### config.mk
export PLATFORM = ihp-sg13g2
export DESIGN_NAME = clause_queue
export DESIGN_NICKNAME = d
export VERILOG_FILES = /design/src/rtl/sat_pkg.sv /design/src/rtl/clause_queue.sv
export SDC_FILE = /design/constraint.sdc
export NUM_CORES = 1
export LEC_CHECK = 0
export BUFFER_PORTS_ARGS = -buffer_cell sg13g2_buf_4
export CAP_MARGIN = 5
export CELL_PAD_IN_SITES_DETAIL_PLACEMENT = 1
export CELL_PAD_IN_SITES_GLOBAL_PLACEMENT = 1
export CORE_MARGIN = 25
export CORE_UTILIZATION = 53
export CTS_BUF_LIST = sg13g2_buf_16
export DETAILED_ROUTE_END_ITERATION = 8
export GPL_TIMING_DRIVEN = 0
export PLACE_DENSITY_LB_ADDON = 0.2
export RECOVER_POWER = 50
export SYNTH_ARGS = -nofsm -noshare
export SYNTH_HDL_FRONTEND = slang
export SYNTH_SLANG_ARGS = --single-unit
export TNS_END_PERCENT = 1
### constraint.sdc
create_clock -name clock -period 1.5 [get_ports clock]
set_input_delay 0.3 -clock clock [delete_from_list [all_inputs] [get_ports clock]]
set_output_delay 0.3 -clock clock [all_outputs]
set_load 0.02 [all_outputs]
### src/rtl/sat_pkg.sv
// Constants and types shared by the clause arbiter, the clause queues and the BCP engines.
package sat_pkg;

  localparam int OUTPUT_CNT      = 4;
  localparam int CLAUSE_WIDTH    = 4;
  localparam int ELEMENT_CNT     = 1024;
  localparam int ELEMENT_BIT_CNT = $clog2(ELEMENT_CNT) + 1;

  typedef logic [ELEMENT_BIT_CNT-1:0] literal_t;
  typedef literal_t [CLAUSE_WIDTH-1:0] clause_t;

endpackage

### src/rtl/clause_queue.sv
// Per-engine first-word-fall-through clause FIFO fed by one lane of the clause arbiter.
// Handshakes: upstream transfers when clause_valid_in & grant_in & ~full_out; downstream
// transfers when clause_valid_out & clause_ready_in. Both are sampled on the rising edge.
module clause_queue #(
  parameter int DEPTH           = 8,
  parameter int CLAUSE_WIDTH    = sat_pkg::CLAUSE_WIDTH,
  parameter int ELEMENT_BIT_CNT = sat_pkg::ELEMENT_BIT_CNT
) (
  input  logic                                    clock,
  input  logic                                    reset,
  input  logic [CLAUSE_WIDTH*ELEMENT_BIT_CNT-1:0] clause_in,
  input  logic                                    clause_valid_in,
  input  logic                                    grant_in,
  output logic                                    full_out,
  output logic [CLAUSE_WIDTH*ELEMENT_BIT_CNT-1:0] clause_out,
  output logic                                    clause_valid_out,
  input  logic                                    clause_ready_in,
  input  logic                                    flush_in,
  output logic [$clog2(DEPTH):0]                  count_out,
  output logic                                    overflow_err
);

  localparam int W     = CLAUSE_WIDTH * ELEMENT_BIT_CNT;
  localparam int PTR_W = $clog2(DEPTH);
  localparam int CNT_W = PTR_W + 1;
  localparam logic [CNT_W-1:0] FULL_CNT = CNT_W'(DEPTH);

  logic [W-1:0]     mem [DEPTH];
  logic [PTR_W-1:0] wr_ptr;
  logic [PTR_W-1:0] rd_ptr;
  logic [CNT_W-1:0] count;
  logic             push;
  logic             pop;

  // full_out depends only on registered count so the arbiter's combinational
  // grant cannot form a loop through this queue.
  assign full_out         = (count == FULL_CNT);
  assign clause_valid_out = (count != '0);
  assign clause_out       = clause_valid_out ? mem[rd_ptr] : '0;
  assign count_out        = count;

  assign push = clause_valid_in & grant_in & ~full_out;
  assign pop  = clause_valid_out & clause_ready_in;

  always_ff @(posedge clock or negedge reset) begin
    if (!reset) begin
      wr_ptr       <= '0;
      rd_ptr       <= '0;
      count        <= '0;
      overflow_err <= 1'b0;
    end else begin
      if (flush_in) begin
        wr_ptr <= '0;
        rd_ptr <= '0;
        count  <= '0;
      end else begin
        if (push) wr_ptr <= wr_ptr + PTR_W'(1);
        if (pop)  rd_ptr <= rd_ptr + PTR_W'(1);
        if (push && !pop)      count <= count + CNT_W'(1);
        else if (pop && !push) count <= count - CNT_W'(1);
      end
      // Sticky until reset; a flush does not clear the record of a dropped clause.
      if (clause_valid_in && grant_in && full_out) overflow_err <= 1'b1;
    end
  end

  always_ff @(posedge clock) begin
    if (push && !flush_in) mem[wr_ptr] <= clause_in;
  end

endmodule
== Word-level counts from Yosys, hierarchy flattened ==
Memory sizes are Yosys's and may differ from the RTL's.
Cells that the tools add are included.

* RAM bits: 352
* Input bits: 50
* Register bits after elaboration: 11
* Logic and storage cells: 36
* Output and inout port bits: 51
* Memories: 1

{| class="wikitable"
|+ Memories
! name !! depth !! width !! rd ports !! clocked after Yosys merged registers in !! write ports !! RTL line !! source
|-
| mem || 8 || 44 || 1 || 0 || 1 || clause_queue.sv:28 || <nowiki>logic [W-1:0] mem [DEPTH];</nowiki>
|}

* Muxes and demuxes: 10
* Bitwise gates (word level): 4
* Add/sub/neg operators: 4
* Eq/ne operators: 1
* Reductions and logical operators: 12

{| class="wikitable"
|+ Operators by type and width
! kind !! number
|-
| $mux W44 || 1
|-
| $mux W3 || 4
|-
| $mux W4 || 3
|-
| $add A3 B1 Y3 const B || 2
|-
| $logic_and A1 B1 Y1 || 5
|-
| $add A4 B1 Y4 const B || 1
|-
| $eq A4 B4 Y1 const B || 1
|-
| $reduce_bool A2 Y1 || 2
|-
| $reduce_bool A4 Y1 || 1
|-
| $sub A4 B1 Y4 const B || 1
|-
| $and A1 B1 Y1 || 3
|-
| $logic_not A1 Y1 || 3
|-
| $reduce_bool A3 Y1 || 1
|-
| $mux W1 || 2
|-
| $not A1 Y1 || 1
|}

== Longest topological paths before layout ==
* Depth in word-level cells: 8
* Gate-level depth with buffers: 8
* Gate-level depth less buffers: 5

== Worst setup path after synthesis ==
Ideal clock, no wire load.

* Kind: register to register
* Start: register count[0], in the netlist count_out[0]
* End: memory mem[5][10] in the netlist's numbering
* Setup slack: 237 ps
* Path buffers: 4
* Clock period less this slack: 1263 ps
* Stages on the path, launching flop included: 9
* Arrival time: 1141 ps
* Required time: 1378 ps
* Setup time: 122 ps
* Cells stage by stage: dfrbpq_1 -> buf_8 -> nor3_2 -> a21o_2 -> buf_8 -> nor4_2 -> buf_8 -> buf_16 -> mux2_1

* Word-level cells in the longest chain between the ends: 6

{| class="wikitable"
|+ RTL lines
! element !! RTL line !! source
|-
| from (decl) || clause_queue.sv:31 || <nowiki>logic [CNT_W-1:0] count;</nowiki>
|-
| from (signal assigned) || clause_queue.sv:59 || <nowiki>if (push && !pop) count <= count + CNT_W'(1);</nowiki>
|-
| from (signal assigned) || clause_queue.sv:60 || <nowiki>else if (pop && !push) count <= count - CNT_W'(1);</nowiki>
|-
| $eq A4 B4 Y1 || clause_queue.sv:37 || <nowiki>assign full_out = (count == FULL_CNT);</nowiki>
|-
| $not A1 Y1 || clause_queue.sv:42 || <nowiki>assign push = clause_valid_in & grant_in & ~full_out;</nowiki>
|-
| $and A1 B1 Y1 || clause_queue.sv:42 ||
|-
| $logic_and A1 B1 Y1 || clause_queue.sv:68 || <nowiki>if (push && !flush_in) mem[wr_ptr] <= clause_in;</nowiki>
|-
| $mux W1 || clause_queue.sv:68 ||
|-
| $mux W1 (not written as such) || clause_queue.sv:68 ||
|-
| to (decl) || clause_queue.sv:28 ||
|}

Every way passes these cells.

== Final worst setup path ==
* Start: register count[1], in the netlist count_out[1]
* End: memory mem[1][7] in the netlist's numbering

The elaborated chain is that of the path after synthesis.

==> results.json <==
{
  "synth_area_mm2": 0.0315,
  "wire_per_inst_um": 36.3,
  "final_common_cell": "dfrbpq_1",
  "cts_sinks": 363,
  "n_fill_cell": 3062,
  "clock_skew_ns": 0.00726,
  "drt_iter0_drc": 411,
  "worst_pin_slew_ns": 0.323,
  "multi_input_area_mm2": 0.0117,
  "hold_buffers": 0,
  "gp_congestion": 0.511,
  "fin_ws_ns": -0.163,
  "dr.pass1.iters": 4,
  "status": "finished, violations left",
  "dp_cells": 1604,
  "antenna_found_initial": 0,
  "cts_buffer_depth": 3,
  "routed_wl_mm": 60.6,
  "synth-seq-cells": 363,
  "grt_use_total_pct": 9.38,
  "power.density_mw_per_mm2": 660,
  "netlist_instances": 1130,
  "seq_area_mm2": 0.0178,
  "synth_compound_area_share_pct": 1.66,
  "metal2_length_mm": 35.2,
  "cts_root_buf": "buf_16",
  "grt_overflow": 0,
  "ioPinCount": 101,
  "ys_types": 35,
  "ir_drop_mv": 8.90,
  "yosysSeqAreaShare_pct": 56.4,
  "drive_gt1_share_pct": 15.4,
  "clk_pin_slew_ns": 0.03,
  "max_stage_delay_ns": 0.21,
  "die_h_um": 294,
  "tap_cells": 0,
  "hold_viol_final": 0,
  "finalSetupViolCount": 292,
  "syn-mean-instance-area_um2": 27.9,
  "h-tree-depth": 3,
  "dr_total_vias": 9891,
  "slew_viol_final": 0,
  "drv_fanout": 0,
  "relSlewSlack_pct": 87.1,
  "grt_pass1_wl_mm": 91.8,
  "grt_max_degree": 9,
  "area_growth_pct": 22.7,
  "num_rows": 64,
  "cts_buffers": 55,
  "port_buffers": 54,
  "synthXorXnorAreaFrac_pct": 0.230,
  "crit_fanout": 8,
  "maxCapViolCount": 0,
  "synth-simple-area-share_pct": 3.67,
  "crit_chain": "buf_8 -> nor3_2 -> a21o_2 -> buf_1 -> buf_4 -> nor4_2 -> buf_8 -> buf_16 -> buf_2 -> mux2_1",
  "whs_ns": 0.279,
  "first_global_vias": 11300,
  "start_util_pct": 53.5,
  "cp_data_arrival_time_ns": 1.81,
  "period_minus_slack_ns": 1.66,
  "synthFlopType": "dfrbpq_1",
  "antenna_cells": 0,
  "final_cell_mix": "361 x dfrbpq_1, 355 x mux2_1, 352 x tiehi, 94 x buf_1, 88 x mux4_1",
  "cts_tree": "built",
  "synth_comb_area_leader": "multiplexers",
  "p_leak_nw": 1440,
  "layoutNonFillerInstCount": 1667,
  "core-area_mm2": 0.0589,
  "dp_hpwl_mm": 44.6,
  "crit_path_end_kind": "flop",
  "cp_common_cell": "buf_8",
  "path_class": "flop to flop",
  "viasPerCell": 5.93,
  "clk_latency_ns": 0.27,
  "start_kind": "flop",
  "yosysWarnings": 1,
  "die-area_mm2": 0.0863,
  "violations": "setup timing",
  "worstPathRequired_ns": 1.65,
  "hold_class": "flop to flop",
  "rsz0062_at_grt": "true",
  "die_x_um": 294,
  "fin_crit_sh_pct": 111,
  "dr_wl_metal3_mm": 24.7,
  "drcViolationCount": 0,
  "wl_metal4_um": 667,
  "drtAntennaViolNets": 0,
  "slowest_stage": "mux2_1",
  "muxShareOfSynthArea_pct": 31.1,
  "fin_nets": 1716,
  "max_freq_mhz": 601
}
synth_stat cells (2+ instances only):
cell type,number,area [µm²]
buf_16,20,907
o21ai_1,4,36.3
mux2_1,355,6440
inv_1,2,10.9
nand4_1,3,32.7
inv_2,2,14.5
mux4_1,88,3350
nor3_2,3,49.0
nand2_1,47,341
xor2_1,3,43.5
dfrbpq_1,363,17800
nor2_1,9,65.3
buf_8,25,590
nor2b_1,4,36.3
a21oi_1,48,435
buf_2,12,109
buf_4,3,43.5
buf_1,69,501
nor3_1,2,18.1
and2_1,2,18.1
nand2b_1,47,426
nor4_2,3,65.3
nand3_1,2,18.1
or3_1,2,25.4
xnor2_1,2,29.0
stage by stage:
step | worst slack [ns] | util (%) | power [mW] | TNS, ns | cell area, µm²
after global placement | -0.373 | 59.2 | 16.8 | -3.94 | 34800
after global routing | -0.280 | 65.7 | 26.2 | -61.52 | 38700
after floorplan | 0.237 | - | 16.1 | 0 | 34100
final | -0.163 | 65.7 | 25.5 | -24.22 | 38700
after detailed placement | -0.937 | 60.0 | 16.9 | -106.64 | 35300
after CTS | -0.228 | 65.9 | 25.6 | -23.61 | 38800
layer usage:
| layer | vias up | GRT usage [%] | share of wire (%) |
|---|---|---|---|
| Metal5 | - | 0 | 0 |
| Metal2 | 4623 | 24.9 | 58 |
| Metal4 | 0 | 0.100 | 1.1 |
| Metal3 | 80 | 13.7 | 41 |
| Metal1 | 5188 | - | - |
critical path: cells and delay by family, from the launching register on:
family                 cells  cell delay, ns
AO/OA/AOI/OAI              1            0.15
AND/OR/NAND/NOR            2            0.22
multiplexers               1            0.21
flip-flops                 1            0.19
buffers and inverters      6            0.76
power breakdown:
group          switching, mW  total [mW]  internal, mW
registers              0.291        14.5          14.2
logic                   1.14        2.50          1.36
clock network           2.87        8.49          5.62
total                   4.30        25.5          21.2
sequential cells by signal (all words and copies together), names as in the netlist:
| register | count |
|---|---|
| overflow_err | 1 |
| rd_ptr | 3 |
| wr_ptr | 3 |
| count_out | 4 |
| mem | 352 |
final cells by class:
| class | count | area share [%] |
|---|---|---|
| tie | 352 | 6.61 |
| buffer | 128 | 5.52 |
| multi-input combinational | 633 | 30.2 |
| timing repair buffer | 129 | 4.84 |
| sequential | 363 | 46.0 |
| clock buffer | 58 | 6.80 |
| inverter | 4 | 0.0610 |
final timing paths:
check                                    startpoint                       end  slack [ns]  cells past startpoint
setup / recovery           count_out[1]$_DFFE_PN0P_       mem[1][7]$_DFFE_PP_       -0.16                     10
hold / removal             overflow_err$_DFFE_PN0P_  overflow_err$_DFFE_PN0P_        0.28                      1
setup reg to reg           count_out[1]$_DFFE_PN0P_       mem[1][7]$_DFFE_PP_       -0.16                     10
hold reg to reg            overflow_err$_DFFE_PN0P_  overflow_err$_DFFE_PN0P_        0.28                      1
max in group asynchronous                     reset     rd_ptr[0]$_DFFE_PN0P_        0.88                      2
min in group asynchronous                     reset     wr_ptr[2]$_DFFE_PN0P_        0.30                      1
logic make-up (layout without fill, tap and decap cells):
logic type      Yosys count  after routing
simple gates            129            129
compound gates           56             56
mux                     443            443
flops                   363            363
other cells               1            352
xor+xnor                  5              5
buf+inv                 133            319
what timing repair did:
| item | 4_1_cts | 5_1_grt |
|---|---|---|
| pin swaps | 5 | 2 |
| setup endpoints to repair | 298 | 301 |
| resized for setup | 150 | 15 |
| setup buffers | 6 | 0 |
No activity file was read; power rests on OpenSTA's default activity.
